### src/rtl/clarvi_split_sequencer.sv
// clarvi_split_sequencer: runs one 64-bit op as two 32-bit ALU beats, ordered by op class, and assembles the result.
module clarvi_split_sequencer (
  input  logic        clock,
  input  logic        reset,
  input  logic        in_valid,
  output logic        in_ready,
  input  logic        in_high_first,
  input  logic        in_is32,
  input  logic [63:0] in_rs1,
  input  logic [63:0] in_rs2,
  output logic        alu_part,
  output logic [31:0] alu_rs1,
  output logic [31:0] alu_rs2,
  output logic        alu_stall,
  input  logic [31:0] alu_result,
  output logic        out_valid,
  input  logic        out_ready,
  output logic [63:0] out_result,
  input  logic        flush
);
  typedef enum logic [1:0] {IDLE, BEAT1, BEAT2, DONE} state_t;
  state_t r_state, w_next;
  logic [63:0] r_rs1, r_rs2, r_result;
  logic r_upper_first;
  logic w_accept;
  assign w_accept = in_valid && in_ready;
  always_ff @(posedge clock)
    r_state <= !reset ? IDLE : w_next;
  always_comb begin
    w_next = r_state;
    if (flush) w_next = IDLE;
    else
      case (r_state)
        IDLE:  w_next = w_accept ? BEAT1 : IDLE;
        BEAT1: w_next = BEAT2;
        BEAT2: w_next = DONE;
        DONE:  w_next = out_ready ? (in_valid ? BEAT1 : IDLE) : DONE;
      endcase
  end
  always_comb begin
    in_ready  = !flush && (r_state == IDLE || (r_state == DONE && out_ready));
    alu_stall = !(r_state == BEAT1 || r_state == BEAT2);
    alu_part  = r_state == BEAT1 ? r_upper_first : r_state == BEAT2 ? !r_upper_first : 1'b0;
    out_valid = r_state == DONE;
  end
  assign alu_rs1    = alu_part ? r_rs1[63:32] : r_rs1[31:0];
  assign alu_rs2    = alu_part ? r_rs2[63:32] : r_rs2[31:0];
  assign out_result = r_result;
  // W ops stay lower-first so the ALU can sign-extend from its carried state
  always_ff @(posedge clock)
    if (!reset) begin
      r_rs1         <= '0;
      r_rs2         <= '0;
      r_upper_first <= 1'b0;
      r_result      <= '0;
    end else begin
      if (w_accept) begin
        r_rs1         <= in_rs1;
        r_rs2         <= in_rs2;
        r_upper_first <= in_high_first && !in_is32;
      end
      if (!alu_stall) begin
        if (alu_part) r_result[63:32] <= alu_result;
        else r_result[31:0] <= alu_result;
      end
    end
endmodule

### config.mk
export PLATFORM = ihp-sg13g2
export DESIGN_NAME = clarvi_split_sequencer
export DESIGN_NICKNAME = d
export VERILOG_FILES = /design/src/rtl/clarvi_split_sequencer.sv
export SDC_FILE = /design/constraint.sdc
export NUM_CORES = 1
export LEC_CHECK = 0
export ABC_AREA = 1
export BUFFER_PORTS_ARGS = -buffer_cell sg13g2_buf_4
export CAP_MARGIN = 20
export CORE_ASPECT_RATIO = 2
export CORE_UTILIZATION = 53
export CTS_CLUSTER_DIAMETER = 150
export DETAILED_ROUTE_END_ITERATION = 12
export PLACE_DENSITY = 0.9
export RECOVER_POWER = 25
export SKIP_CTS_REPAIR_TIMING = 1
export SKIP_LAST_GASP = 1
export SLEW_MARGIN = 20
export SYNTH_ARGS = -nofsm -noshare
export SYNTH_HDL_FRONTEND = slang
export SYNTH_SLANG_ARGS = --single-unit
### constraint.sdc
create_clock -name clock -period 1.25 [get_ports clock]
set_input_delay 0 -clock clock [delete_from_list [all_inputs] [get_ports clock]]
set_output_delay 0 -clock clock [all_outputs]
set_load 0.005 [all_outputs]
### ihp-sg13g2_excerpts/config.mk
# Some lines of ihp-sg13g2/config.mk
# A value set with ?= is a default, which the design's own settings replace.
export DONT_USE_CELLS += \
sg13g2_lgcp_1 \
sg13g2_sighold \
sg13g2_slgcp_1 \
sg13g2_dfrbp_2
export CORE_MARGIN ?= 17.5
export PLACE_DENSITY ?= 0.65
export MIN_ROUTING_LAYER    ?= Metal2
export MAX_ROUTING_LAYER    ?= Metal5
### ihp-sg13g2_excerpts/tech.lef
# Some lines of ihp-sg13g2/lef/sg13g2_tech.lef
LAYER Metal2
  TYPE ROUTING ;
  DIRECTION VERTICAL ;
  PITCH 0.48 ;
  WIDTH 0.20 ;
END Metal2
LAYER Metal3
  TYPE ROUTING ;
  DIRECTION HORIZONTAL ;
  PITCH 0.42 ;
  WIDTH 0.20 ;
END Metal3
LAYER Metal4
  TYPE ROUTING ;
  DIRECTION VERTICAL ;
  PITCH 0.48 ;
  WIDTH 0.20 ;
END Metal4
LAYER Metal5
  TYPE ROUTING ;
  DIRECTION HORIZONTAL ;
  PITCH 0.42 ;
  WIDTH 0.20 ;
END Metal5
# Some lines of ihp-sg13g2/lef/sg13g2_stdcell.lef
SITE CoreSite
  CLASS CORE ;
  SIZE 0.48 BY 3.78 ;
END CoreSite
### ihp-sg13g2_excerpts/setRC.tcl
# Some lines of ihp-sg13g2/setRC.tcl
# Resistance in kohm and capacitance in pF, per um of wire. Final timing uses extracted values instead.
set_layer_rc -layer Metal2 -resistance 2.53519E-03 -capacitance 1.69121E-04
set_layer_rc -layer Metal3 -resistance 1.54329E-03 -capacitance 1.82832E-04
set_layer_rc -layer Metal4 -resistance 6.31424E-04 -capacitance 1.66454E-04
set_layer_rc -layer Metal5 -resistance 6.84051E-04 -capacitance 8.57431E-05
set_wire_rc -signal -resistance 2.07259E-03 -capacitance 1.73072E-04
set_wire_rc -clock -resistance 2.48603E-03 -capacitance 1.44812E-04
### ihp-sg13g2_excerpts/cells.lib
/* Parts of the Liberty data used for synthesis and timing (excerpt, values as in the source).
   Cells: for some kinds of gate, the type with the most instances after synthesis (run 1). Some
   cells of the worst setup path after layout (run 1) are included. Delay tables are given for some
   arcs of that path. Other cells, attributes and tables are omitted. */
/* ihp-sg13g2/lib/sg13g2_stdcell_typ_1p20V_25C.lib */
library (sg13g2_stdcell_typ_1p20V_25C) {
  delay_model : table_lookup;
  capacitive_load_unit (1,pf);
  leakage_power_unit : "1pW";
  time_unit : "1ns";
  voltage_unit : "1V";
  nom_temperature : 25;
  nom_voltage : 1.2;
  operating_conditions (sg13g2_stdcell_typ_1p20V_25C) {
    process : 1;
    temperature : 25;
    voltage : 1.2;
  }
  lu_table_template (TIMING_DELAY_7x7ds1) {
    variable_1 : input_net_transition;
    variable_2 : total_output_net_capacitance;
  }
  cell (sg13g2_dfrbpq_1) {
    area : 48.9888;
    cell_leakage_power : 510.516;
    pin (Q) {
      direction : "output";
      function : "IQ";
      max_capacitance : 0.3;
    }
    pin (CLK) {
      direction : "input";
      capacitance : 0.00276968;
      rise_capacitance : 0.00296935;
      fall_capacitance : 0.00253673;
    }
    pin (D) {
      direction : "input";
      capacitance : 0.00141962;
      rise_capacitance : 0.00140953;
      fall_capacitance : 0.00142972;
    }
    pin (RESET_B) {
      direction : "input";
      capacitance : 0.00508666;
      rise_capacitance : 0.00509659;
      fall_capacitance : 0.00507838;
    }
    ff (IQ,IQN) {
      clear : "RESET_B'";
      clocked_on : "CLK";
      next_state : "D";
    }
  }
  cell (sg13g2_inv_1) {
    area : 5.4432;
    cell_leakage_power : 63.0032;
    pin (Y) {
      direction : "output";
      function : "!(A)";
      max_capacitance : 0.3;
    }
    pin (A) {
      direction : "input";
      capacitance : 0.00286745;
      rise_capacitance : 0.0029192;
      fall_capacitance : 0.00281571;
    }
  }
  cell (sg13g2_nand2_1) {
    area : 7.2576;
    cell_leakage_power : 81.2456;
    pin (Y) {
      direction : "output";
      function : "!(A*B)";
      max_capacitance : 0.3;
      timing () {
        related_pin : "A";
        timing_sense : negative_unate;
        timing_type : combinational;
        cell_rise (TIMING_DELAY_7x7ds1) {
          index_1 ("0.0186, 0.0966, 0.174, 0.3294, 0.6408, 1.263, 2.5074");
          index_2 ("0.001, 0.0234, 0.039, 0.0648, 0.108, 0.18, 0.3");
          values ( \
            "0.022718, 0.0868603, 0.130096, 0.20142, 0.320847, 0.520133, 0.85146", \
            "0.0437056, 0.129513, 0.174291, 0.246105, 0.365471, 0.565524, 0.89649", \
            "0.0541793, 0.163308, 0.213434, 0.287968, 0.407899, 0.606988, 0.938816", \
            "0.0673349, 0.215685, 0.278617, 0.36541, 0.493274, 0.695091, 1.0268", \
            "0.0822709, 0.29173, 0.37664, 0.49014, 0.644312, 0.865312, 1.20561", \
            "0.0964593, 0.388683, 0.511224, 0.665425, 0.871485, 1.1448, 1.53076", \
            "0.10454, 0.507495, 0.681373, 0.905076, 1.19194, 1.56387, 2.05647" \
          );
        }
      }
    }
    pin (A) {
      direction : "input";
      capacitance : 0.00288593;
      rise_capacitance : 0.00292764;
      fall_capacitance : 0.00284422;
    }
    pin (B) {
      direction : "input";
      capacitance : 0.00297812;
      rise_capacitance : 0.00309603;
      fall_capacitance : 0.0028602;
    }
  }
  cell (sg13g2_nor2_1) {
    area : 7.2576;
    cell_leakage_power : 82.9235;
    pin (Y) {
      direction : "output";
      function : "!(A+B)";
      max_capacitance : 0.3;
    }
    pin (A) {
      direction : "input";
      capacitance : 0.00304068;
      rise_capacitance : 0.00301218;
      fall_capacitance : 0.00306918;
    }
    pin (B) {
      direction : "input";
      capacitance : 0.00291906;
      rise_capacitance : 0.00299277;
      fall_capacitance : 0.00284534;
    }
  }
  cell (sg13g2_xnor2_1) {
    area : 14.5152;
    pin (Y) {
      direction : "output";
      function : "!(A^B)";
      max_capacitance : 0.3;
      timing () {
        related_pin : "A";
        timing_sense : non_unate;
        timing_type : combinational;
        cell_rise (TIMING_DELAY_7x7ds1) {
          index_1 ("0.0186, 0.0966, 0.174, 0.3294, 0.6408, 1.263, 2.5074");
          index_2 ("0.001, 0.0234, 0.039, 0.0648, 0.108, 0.18, 0.3");
          values ( \
            "0.0543961, 0.186415, 0.276347, 0.425112, 0.673708, 1.0878, 1.77715", \
            "0.0819378, 0.218583, 0.308879, 0.457737, 0.706543, 1.12047, 1.81123", \
            "0.0990472, 0.246367, 0.337443, 0.486359, 0.735361, 1.15033, 1.8393", \
            "0.12188, 0.295512, 0.392438, 0.544284, 0.793939, 1.20834, 1.89846", \
            "0.150674, 0.374493, 0.486539, 0.652652, 0.911142, 1.32857, 2.01918", \
            "0.186094, 0.487448, 0.627663, 0.825129, 1.11529, 1.55645, 2.25615", \
            "0.232454, 0.638056, 0.827124, 1.08221, 1.43543, 1.94333, 2.70026" \
          );
        }
      }
    }
    pin (A) {
      direction : "input";
      capacitance : 0.00562179;
      rise_capacitance : 0.00565498;
      fall_capacitance : 0.0055886;
    }
    pin (B) {
      direction : "input";
      capacitance : 0.00508831;
      rise_capacitance : 0.00510961;
      fall_capacitance : 0.00506701;
    }
  }
}
Yosys cells after proc, flatten, opt, wreduce, memory -nomap -nowiden
Index checks and enable logic that the tools add are counted.

Flip-flop bits (word level): 195. Logic and storage cells: 33. Output and inout bits: 132.

Eq/ne operators: 3. Bitwise gates (word level): 2. Muxes and demuxes: 8. Reductions and logical operators: 14.

Operator list (number): 2-to-1 mux 32 bit (2); case mux 2 bit (4 select lines) (1); == test 2 bit, second input constant (2); logical AND 1 bit (4); zero test 1 bit (4); 2-to-1 mux 1 bit (4); AND reduction 2 bit (2); == test 2 x 1 -> 1 bit, second input constant (1); zero test 2 bit (1); logical OR 1 bit (2); 2-to-1 mux 2 bit (1); NOT 1 bit (2); OR reduction 2 bit (1).

Logic depth before layout (Yosys ltp)
Gate-level depths: netlist (run 1).

Word-level depth: 7. Gate-level depth with buffers: 10. Depth with buffers taken out: 7.

Least setup slack after synthesis (run 1)
OpenSTA, ideal clock, no wires.

Path kind: flip-flop to flip-flop. From: register r_state[1]. To: register r_rs1[32]. Data required time: 1129 ps. Stages on the path, launching flop included: 9. Period minus slack after synthesis: 1029 ps. Setup slack: 221 ps. Arrival time: 908 ps. Path buffers: 3. Cells stage by stage: dfrbpq_1 -> xnor2_1 -> nand4_1 -> buf_4 -> buf_16 -> buf_8 -> nand2b_2 -> nand2_1 -> nor2_1.

Longest elaborated chain between the ends: 5.

RTL lines: from (decl) (RTL line 22) `state_t r_state, w_next;`; from (signal assigned) (RTL line 28) `r_state <= !reset ? IDLE : w_next;`; == test 2 bit (RTL line 41) `in_ready = !flush && (r_state == IDLE || (r_state == DONE && out_ready));`; logical AND 1 bit (RTL line 41); logical OR 1 bit * (RTL line 41); logical AND 1 bit * (RTL line 41); logical AND 1 bit * (RTL line 26) `assign w_accept = in_valid && in_ready;`; to (signal assigned) (RTL line 58) `r_rs1 <= in_rs1;`; to (decl) (RTL line 23) `logic [63:0] r_rs1, r_rs2, r_result;`.

Every way passes the cells marked *; elsewhere a longest branch is shown, timed or not. A chain may end at the register's enable or synchronous reset.

Worst setup path in the final report (run 1)
From: register r_state[0]. To: register r_rs1[3].

Same word-level chain as after synthesis.

Cells and area after synthesis (run 1), for the excerpt's cell types
Instances and area: nor2_1 (number 313, total area 2271.6 um^2); nand2_1 (number 263, total area 1908.7 um^2); dfrbpq_1 (number 195, total area 9552.8 um^2); inv_1 (number 105, total area 571.5 um^2); xnor2_1 (number 1, total area 14.5 um^2); other types (16) (number 326, total area 3318.5 um^2); total (number 1203, total area 17637.8 um^2).

Worst setup path after layout (run 1), arc by arc
With extracted wires. A load is pins plus wire; the timer also models wire resistance, so a delay can differ from the table's value at that load.

Path kind: flip-flop to flip-flop. Clock arrival at the launching flip-flop: 0.3712 ns.

Arc by arc: dfrbpq_2 (arc CLK to Q, transitions rise to rise, wire delay to the input 0.0000 ns, slew at the input 0.0273 ns, output load 0.0183 pF, arc delay 0.1987 ns, output arrival 0.5699 ns); buf_1 (arc A to X, transitions rise to rise, wire delay to the input 0.0002 ns, slew at the input 0.0497 ns, output load 0.0146 pF, arc delay 0.1028 ns, output arrival 0.6730 ns); xnor2_1 (arc A to Y, transitions rise to rise, wire delay to the input 0.0002 ns, slew at the input 0.0678 ns, output load 0.0101 pF, arc delay 0.1266 ns, output arrival 0.7997 ns); nand4_1 (arc B to Y, transitions rise to fall, wire delay to the input 0.0002 ns, slew at the input 0.1127 ns, output load 0.0111 pF, arc delay 0.1853 ns, output arrival 0.9852 ns); buf_4 (arc A to X, transitions fall to fall, wire delay to the input 0.0001 ns, slew at the input 0.1578 ns, output load 0.0470 pF, arc delay 0.1520 ns, output arrival 1.1373 ns); buf_8 (arc A to X, transitions fall to fall, wire delay to the input 0.0010 ns, slew at the input 0.0531 ns, output load 0.0438 pF, arc delay 0.0943 ns, output arrival 1.2327 ns); buf_4 (arc A to X, transitions fall to fall, wire delay to the input 0.0009 ns, slew at the input 0.0318 ns, output load 0.0301 pF, arc delay 0.0886 ns, output arrival 1.3223 ns); buf_4 (arc A to X, transitions fall to fall, wire delay to the input 0.0008 ns, slew at the input 0.0368 ns, output load 0.0405 pF, arc delay 0.0984 ns, output arrival 1.4215 ns); nand2_1 (arc A to Y, transitions fall to rise, wire delay to the input 0.0004 ns, slew at the input 0.0446 ns, output load 0.0165 pF, arc delay 0.0789 ns, output arrival 1.5008 ns); nand2_1 (arc A to Y, transitions rise to fall, wire delay to the input 0.0005 ns, slew at the input 0.0836 ns, output load 0.0126 pF, arc delay 0.1058 ns, output arrival 1.6071 ns); nor2_1 (arc B to Y, transitions fall to rise, wire delay to the input 0.0002 ns, slew at the input 0.1046 ns, output load 0.0048 pF, arc delay 0.0845 ns, output arrival 1.6918 ns).

Arrival time: 1.6919 ns. Data required time: 1.4957 ns. Setup slack: -0.1961 ns.

==> run summary, run 1 <==
### Status
• run status: finished, violations left
• failing checks: max-fanout violations, negative setup slack

### Final layout
• count of non-filler cells in the finished layout: 1996
• final-stage net count: 2162
• ratio of cells with drive above 1 in the final layout: 0.238
• area growth from synthesis to final layout: 63.3%
• count of inserted antenna diode cells: 0

### STA
• transition time at the pin with the least slew margin: 0.217 ns
• setup repair after global routing missed its margin: yes
• number of max-fanout violations in the final report: 1
• maximum clock skew at final layout: 0.00708 ns
• Tmin final: 1.45 ns
• crit share post-route: 1.16
• Final Hold Fails: 0
• Worst Setup Slack, final: -0.196 ns
• Fmax achieved: 692 MHz
• slew margin rel.: 0.913
• final count of pins violating max slew: 0
• final count of negative-setup-slack endpoints: 183

### Worst setup path
• Worst Path Required: 1.50 ns
• largest fanout on the critical path: 8
• signal arrival time at the worst endpoint: 1.69 ns
• destination of the worst register-to-register timing path: r_rs1[3]
• kind of critical path: register to register
• startpoint types: register
• count of cells along the worst register-to-register path: 10
• CP Capture Type: register
• FF-to-FF setup slack: -0.20 ns
• launch point of the worst reg-to-reg path: r_state[0]

### Synthesis
• fraction of the yosys area taken by sequential cells: 0.542
• FF+latch count, synth: 195
• Synth top cells by count: nor2_1, nand2_1, dfrbpq_1
• count of mapped cells out of synthesis: 1203
• Yosys warning total: 1
• share of the synthesized area in the top cell type: 0.542
• Avg Cell Area, Syn: 14.7 sq um
• cell types occupying the most area after synthesis: dfrbpq_1, nor2_1, nand2_1
• number of different library cells in the post-synthesis netlist: 21
• biggest area consumer among synthesized cells: dfrbpq_1
• flip-flop cell with the highest count after synthesis: dfrbpq_1
• mapped cell area: 17600 sq um
• cell with the most instances after synthesis: nor2_1

### Routing
• total number of vias: 12171
• Metal3 WL post-DR: 26000 um
• count of unresolved DRC violations after routing: 0
• routed length on Metal4: 7870 um
• routed wire length per instance: 32.5 um
• drt first-iter violations: 1384
• total wire length: 64800 um
• Via-to-Cell Ratio: 6.10
• detailed-router iteration count before antenna repair: 5
• count of nets left with antenna violations after detail routing: 0
• routed length on Metal2: 30800 um

### Placement
• HPWL reported at the end of detailed placement: 32600 um
• GPL Wtd Cong: 0.589
• quantity of I/O buffers inserted on ports: 298
• number of placed instances with taps included: 1759
• pre-CTS setup slack: 0.000979 ns

### Power
• fraction of power spent switching nets: 0.191
• Peak supply drop: 13.8 mV
• power density relative to cell area: 589 nW/um^2
• clock group share of total power: 0.351
• design internal power: 0.0137 W
• Switching Power: 0.00324 W
• sequential power share: 0.529
• share of power burned in combinational logic: 0.121
• Static Leakage: 606 nW

### Worst hold path
• hold-critical path depth: 4
• start point of the worst min-delay path: in_rs1[24]
• worst hold path endpoint: r_rs1[24]
• type of the most critical hold path: input pin to register

### Clock tree
• clock slew at reported path FFs: 0.03 ns
• number of buffers between clock root and the deepest sink: 3
• TritonCTS clock tree: built
• number of buffers created by CTS: 49
• H-tree Lvls: 5
• number of clock sinks: 195
• clock insertion delay at the later pin of the skew report: 0.37 ns
• root buffer cell: buf_8

### Global route
• overall overflow remaining after global route: 0
• total global routing track utilization: 0.117
• via count of the first global-routing pass: 9239
• initial antenna violation count: 0
• maximum number of pins on one net before global-route repair: 17
• global-route wire length before repair: 63900 um

### Floorplan
• width of the die: 164 um
• full die area: 48000 sq um
• Die Y: 293 um
• number of standard-cell rows in the floorplan: 67
• tap cell instance count: 0
• starting utilization of the core area: 0.541
• IO Count: 299
• core area: 32600 sq um

### Flow run
• number of max-capacitance violations reported: 0

-- registers in the layout, summed over array words and instances, names as in the netlist --
name,cells
r_upper_first,1
r_rs2,64
out_result,64
r_rs1,64
r_state,2
-- per-stage QoR --
| stage | power [W] | utilization | area, sq um | hold WS [ns] | TNS [ns] |
|---|---|---|---|---|---|
| after global placement | 0.0103 | 0.728 | 23700 | 0.174 | 0 |
| final | 0.0170 | 0.884 | 28800 | 0.186 | -12.14 |
| after detailed placement | 0.0104 | 0.728 | 23700 | 0.177 | 0 |
| after CTS | 0.0161 | 0.775 | 25200 | -0.227 | -19.16 |
| after floorplan | 0.00967 | - | 19000 | 0.106 | 0 |
| after global routing | 0.0173 | 0.884 | 28800 | 0.157 | -31.84 |
-- worst max-delay path by stage --
stage	from	slack [ns]	endpoint
6_report	r_state[0]	-0.20	r_rs1[3]
5_1_grt	r_state[0]	-0.34	r_rs1[37]
4_1_cts	r_state[0]	-0.45	alu_rs2[9]
3_5_place_dp	r_state[0]	0.001	out_result[5]
3_3_place_gp	r_state[1]	0.07	r_rs1[42]
2_1_floorplan	r_state[1]	0.22	r_rs1[32]
-- layout by cell type (no fill, tap or decap), drive strengths merged --
cell type,n
nand4,1
nor2b,2
xnor2,1
nor3,33
buf,472
nand3,3
a21oi,34
nand2,263
dlygate4sd2,35
nor2,323
inv,110
o21ai,97
dlygate4sd3,167
tiehi,195
dfrbpq,195
nand2b,65
-- cell families (layout without fill, tap and decap cells) --
| group | count (synthesis) | in the layout | share of synthesized area |
|---|---|---|---|
| AOI/OAI and AO/OA | 131 | 131 | 0.0674 |
| xor gates and xnor gates | 1 | 1 | 0.000823 |
| and+or+nand+nor | 690 | 690 | 0.303 |
| DFF | 195 | 195 | 0.542 |
| buffers and inverters | 185 | 784 | 0.0868 |
| other | 1 | 195 | 0.000411 |
-- metal layers --
layer,global-route usage,part of all wire
Metal2,0.301,0.48
Metal3,0.177,0.40
Metal4,0.00148,0.12
Metal5,0,0.0015
-- cell type report --
class	instances	area, sq um
clock buffers	49	1500
clock inverters	3	16.3
fillers	730	3780
inverters	107	595
multi-input cells	822	6680
flip-flops and latches	195	9560
tie cells	195	1420
repair buffers	625	9030
-- critical path, stage by stage (launching register included) --
cell      delay [ns]
dfrbpq_2        0.20
buf_1           0.10
xnor2_1         0.13
nand4_1         0.19
buf_4           0.15
buf_8           0.09
buf_4           0.09
buf_4           0.10
nand2_1         0.08
nand2_1         0.11
nor2_1          0.08
-- power by group through the flow --
stage	Sequential [W]	Clock (W)	Combinational [W]
after floorplan	0.00897	0	0.000696
after global placement	0.00899	0	0.00135
after detailed placement	0.00900	0	0.00139
after CTS	0.00893	0.00580	0.00142
after global routing	0.00897	0.00616	0.00217
final	0.00896	0.00595	0.00205
No activity file was read; power rests on OpenSTA's default activity.
==> run 2, diff against run 1 <==
Settings changed: BUFFER_PORTS_ARGS -buffer_cell sg13g2_buf_4 to -buffer_cell sg13g2_buf_2, SKIP_CTS_REPAIR_TIMING 1 to default.
==> run 2 against run 1 <==
The run still ends with max-fanout violations, negative setup slack unresolved. Core utilization increased by 3.1 points. Critical path depth increased by 1. Final cell count increased by 0.95%. Register-to-register slack got worse by 0.02 ns. Combinational power increased by 14%. Clock skew increased by 0.0040 ns. Die area unchanged. Hold slack improved by 0.0049 ns. First-iteration DRC count increased by 16%. Sequential cell count unchanged. Non-clock buffer count increased by 19. Global-route usage increased by 5.1 points. Largest power group unchanged.
==> run summary, run 2 (synthesis gave the netlist of run 1 again) <==
### Global route
• initial antenna violation count: 0
• total global routing track utilization: 0.168
• global-route wire length before repair: 89500 um
• maximum number of pins on one net before global-route repair: 17
• overall overflow remaining after global route: 0
• via count of the first global-routing pass: 11497

### Floorplan
• IO Count: 299
• core area: 32600 sq um
• Die Y: 293 um
• width of the die: 164 um
• tap cell instance count: 0
• full die area: 48000 sq um
• starting utilization of the core area: 0.541
• number of standard-cell rows in the floorplan: 67

### Routing
• routed wire length per instance: 36.7 um
• count of nets left with antenna violations after detail routing: 0
• total wire length: 74000 um
• detailed-router iteration count before antenna repair: 5
• total number of vias: 12777
• routed length on Metal2: 33100 um
• routed length on Metal4: 11300 um
• Metal3 WL post-DR: 29200 um
• count of unresolved DRC violations after routing: 0
• Via-to-Cell Ratio: 6.34
• drt first-iter violations: 1604

### STA
• setup repair after global routing missed its margin: yes
• slew margin rel.: 0.890
• setup total negative slack: -10.30 ns
• Worst Setup Slack, final: -0.212 ns
• transition time at the pin with the least slew margin: 0.275 ns
• crit share post-route: 1.17
• number of max-fanout violations in the final report: 1
• final count of negative-setup-slack endpoints: 156
• Tmin final: 1.46 ns
• Final Hold Fails: 0
• Fmax achieved: 684 MHz
• final count of pins violating max slew: 0
• maximum clock skew at final layout: 0.0110 ns

### Clock tree
• number of clock sinks: 195
• H-tree Lvls: 5
• TritonCTS clock tree: built
• number of buffers created by CTS: 49
• number of buffers between clock root and the deepest sink: 3
• clock insertion delay at the later pin of the skew report: 0.38 ns
• clock slew at reported path FFs: 0.03 ns
• root buffer cell: buf_8

### Placement
• quantity of I/O buffers inserted on ports: 298
• GPL Wtd Cong: 0.583
• HPWL reported at the end of detailed placement: 32100 um
• number of placed instances with taps included: 1751

### Worst setup path
• cell type of the slowest stage on the worst timing path: dfrbpq_2
• kind of critical path: register to register
• startpoint types: register
• Worst Path Required: 1.45 ns
• cell family with the largest share of critical-path delay: buffers and inverters
• largest fanout on the critical path: 8
• largest stage delay on the critical path: 0.21 ns
• number of buffer and inverter stages on the critical path: 6
• CP Capture Type: register
• cell-by-cell listing of the critical path: buf_1 > xnor2_1 > nand4_1 > buf_2 > buf_8 > buf_8 > buf_16 > buf_16 > nand2b_2 > nand2_1 > nor2_1
• signal arrival time at the worst endpoint: 1.66 ns

### Worst hold path
• type of the most critical hold path: input pin to register

### Final layout
• final-stage net count: 2181
• count of non-filler cells in the finished layout: 2015
• highest-count cells in the layout ignoring fill and taps: buf_2, tiehi, dfrbpq_1
• area growth from synthesis to final layout: 69.1%
• count of inserted antenna diode cells: 0
• most frequent standard cell in the layout excluding fill and tap cells: buf_2
• ratio of cells with drive above 1 in the final layout: 0.370

### Status
• run status: finished, violations left
• failing checks: max-fanout violations, negative setup slack

### Flow run
• number of max-capacitance violations reported: 0

### Power
• power density relative to cell area: 582 nW/um^2
• Static Leakage: 587 nW
• Peak supply drop: 12.4 mV

[run 2: cell types whose count changed in the layout (fill, tap and decap cells not counted), sizes merged]
cell / change
buf: +55
dlygate4sd3: -1
dlygate4sd2: -35
[run 2: worst paths after layout]
path | cells after the start | from | to | slack (ns)
setup / recovery | 11 | r_state[1] | r_rs2[60] | -0.21
hold / removal | 4 | in_rs1[24] | r_rs1[24] | 0.19
setup reg to reg | 11 | r_state[1] | r_rs2[60] | -0.21
hold reg to reg | 2 | out_result[38] | out_result[38] | 0.29
[run 2: layout make-up]
cell class,count,area (sq um)
clock inverters,3,16.3
multi-input cells,822,7570
tie cells,195,1420
fillers,584,2760
inverters,107,595
clock buffers,49,1500
flip-flops and latches,195,9560
repair buffers,644,9160
[run 2: tightest hold or removal path, cell delays in order]
cell and delay (ns):
dlygate4sd3_1 0.36, buf_2 0.08, nor2_2 0.05, nor2_1 0.03
[run 2: through the flow]
stage	total power [W]	worst slack [ns]	hold slack (ns)	cell area [sq um]	utilization
2_1_floorplan	0.00967	0.221	0.106	19000	-
3_3_place_gp	0.0101	0.0507	0.174	21900	0.673
3_5_place_dp	0.0102	-0.0152	0.181	21900	0.673
4_1_cts	0.0163	-0.0667	0.154	26900	0.826
5_1_grt	0.0177	-0.243	0.161	29800	0.915
6_report	0.0174	-0.212	0.190	29800	0.915
[run 2: timing repair]
action	CTS	global route
pin swaps	6	61
setup endpoints to repair	83	223
hold buffers	166	0
setup buffers	21	32
gates cloned	0	0
resized for setup	94	446
hold endpoints to repair	195	0
[run 2: report_power, final]
group | switching [W] | total, W | internal [W]
registers | 0.000141 | 0.00898 | 0.00884
clock network | 0.00222 | 0.00603 | 0.00381
logic | 0.00118 | 0.00234 | 0.00117
[run 2: layer usage]
| layer | GRT usage | vias up | share of wire |
|---|---|---|---|
| Metal1 | - | 5255 | - |
| Metal2 | 0.440 | 6109 | 0.45 |
| Metal4 | 0.0290 | 50 | 0.15 |
| Metal3 | 0.227 | 1363 | 0.40 |
| Metal5 | 0.000830 | - | 0.0045 |
==> run 3, diff against run 2 <==
Settings changed: CORE_UTILIZATION 53 to 48, PLACE_DENSITY 0.9 to 0.83.
==> run 3 against run 2 <==
The run still ends with max-fanout violations, negative setup slack unresolved. Hold slack got worse by 0.0067 ns. Die area increased by 8.6%. Clock power decreased by 3.5%. Final cell count about the same. Total power decreased by 4.6%. Design area decreased by 6.1%. Register-to-register slack improved by 0.08 ns. Via count decreased by 10%. Clock skew decreased by 0.0054 ns. Maximum frequency increased by 4.1%. Largest cell class unchanged. Highest routed layer unchanged.
==> run summary, run 3 (synthesis gave the netlist of run 1 again) <==
### Status
• run status: finished, violations left
• failing checks: max-fanout violations, negative setup slack

### Global route
• maximum number of pins on one net before global-route repair: 17
• layer carrying the most global-route usage: Metal2
• Metal4 Track Usage GR: 0.0127
• total global routing track utilization: 0.141
• overall overflow remaining after global route: 0
• Metal2 global-route usage: 0.378
• via count of the first global-routing pass: 11094
• global-route wire length before repair: 82900 um
• initial antenna violation count: 0
• fraction of Metal3 tracks used by global routing: 0.193

### Clock tree
• clock insertion delay at the later pin of the skew report: 0.38 ns
• number of buffers between clock root and the deepest sink: 3
• number of clock sinks: 195
• root buffer cell: buf_8
• TritonCTS clock tree: built
• H-tree Lvls: 5
• number of buffers created by CTS: 49
• clock slew at reported path FFs: 0.03 ns

### Worst setup path
• CP Capture Type: output port
• number of buffer and inverter stages on the critical path: 7
• largest fanout on the critical path: 7
• cell type of the slowest stage on the worst timing path: dfrbpq_2
• signal arrival time at the worst endpoint: 1.41 ns
• Worst Path Required: 1.25 ns
• cell family with the largest share of critical-path delay: buffers and inverters
• cell-by-cell listing of the critical path: inv_2 > nand3_1 > nand2_2 > buf_8 > buf_16 > buf_16 > buf_16 > buf_1 > nand2_2 > o21ai_1 > buf_2
• startpoint types: register
• cell type with the highest occurrence count on the critical path: buf_16
• kind of critical path: register to output port
• largest stage delay on the critical path: 0.20 ns

### Floorplan
• Die Y: 306 um
• IO Count: 299
• width of the die: 171 um
• number of standard-cell rows in the floorplan: 71
• full die area: 52200 sq um
• starting utilization of the core area: 0.487
• core area: 36200 sq um
• tap cell instance count: 0

### Placement
• cell area reported after detailed placement: 22100 sq um
• quantity of I/O buffers inserted on ports: 298
• HPWL reported at the end of detailed placement: 31400 um
• GPL Wtd Cong: 0.576
• number of placed instances with taps included: 1765

### STA
• final count of pins violating max slew: 0
• Tmin final: 1.41 ns
• maximum clock skew at final layout: 0.00564 ns
• transition time at the pin with the least slew margin: 0.208 ns
• Worst Setup Slack, final: -0.155 ns
• Final Hold Fails: 0
• number of max-fanout violations in the final report: 1
• final count of negative-setup-slack endpoints: 166
• setup repair after global routing missed its margin: yes
• slew margin rel.: 0.917
• Fmax achieved: 712 MHz
• crit share post-route: 1.12

### Routing
• total wire length: 58100 um
• count of unresolved DRC violations after routing: 0
• Via-to-Cell Ratio: 5.69
• routed wire length per instance: 28.9 um
• detailed-router iteration count before antenna repair: 5
• drt first-iter violations: 1038
• total number of vias: 11461
• count of nets left with antenna violations after detail routing: 0

### Power
• Static Leakage: 829 nW
• power density relative to cell area: 591 nW/um^2
• Peak supply drop: 9.66 mV

### Final layout
• ratio of cells with drive above 1 in the final layout: 0.267
• most frequent standard cell in the layout excluding fill and tap cells: buf_2
• count of non-filler cells in the finished layout: 2014
• area growth from synthesis to final layout: 58.7%
• highest-count cells in the layout ignoring fill and taps: buf_2, nor2_1, nand2_1
• final-stage net count: 2180
• count of inserted antenna diode cells: 0
• Final Instance Area: 28000 sq um

### Worst hold path
• type of the most critical hold path: input pin to register

### Flow run
• number of max-capacitance violations reported: 0

==> run 3: changes by cell type in the layout (fill, tap and decap cells not counted), sizes merged <==
cell  delta
buf      -1
==> run 3: power breakdown <==
group	switching, W	internal (W)
clock	0.00201	0.00381
sequential	0.000113	0.00885
combinational	0.000892	0.000888
==> run 3: routing by layer <==
metal	routed length [um]	part of all wire
Metal3	22300	0.38
Metal2	29700	0.51
Metal4	6070	0.10
Metal5	119	0.0020
==> run 3: what timing repair did <==
item                                    4_1_cts  5_1_grt
hold buffers                                166        0
endpoints found under the setup margin       73      235
gates resized for setup                     135       95
setup buffers                                21       15
pin swaps                                     8        9
endpoints found under the hold margin       195        0
cloned                                        0        0
==> run 3: layout make-up <==
type | instances | area [sq um]
clock buffers | 49 | 1500
clock inverters | 3 | 16.3
fillers | 1264 | 8200
inverters | 107 | 602
multi-input cells | 822 | 6830
flip-flops and latches | 195 | 9560
tie cells | 195 | 1420
repair buffers | 643 | 8070
==> run 3: final timing paths <==
| kind | endpoint | slack, ns | cells after the start | from |
|---|---|---|---|---|
| worst min-delay path | r_rs2[22] | 0.18 | 4 | in_rs2[22] |
| worst max-delay path | alu_rs1[3] | -0.16 | 11 | r_state[1] |
| worst min register to register | out_result[55] | 0.29 | 2 | out_result[55] |
| worst max register to register | r_rs1[63] | -0.13 | 9 | r_state[0] |
==> run 3: tightest hold or removal path: cells and delay by family <==
family | cells | cell delay (ns)
buffers and inverters | 2 | 0.43
and+or+nand+nor | 2 | 0.10
==> run 3: per-stage QoR <==
stage / worst slack (ns) / hold slack, ns / TNS (ns) / utilization / total power, W
finish: -0.155 / 0.184 / -8.65 / 0.773 / 0.0166
global placement: 0.0543 / 0.175 / 0 / 0.611 / 0.0101
detailed placement: -0.0247 / 0.181 / -0.0436 / 0.612 / 0.0102
CTS: -0.103 / 0.141 / -5.15 / 0.760 / 0.0163
global route: -0.257 / 0.153 / -28.01 / 0.773 / 0.0170
floorplan: 0.221 / 0.106 / 0 / - / 0.00967
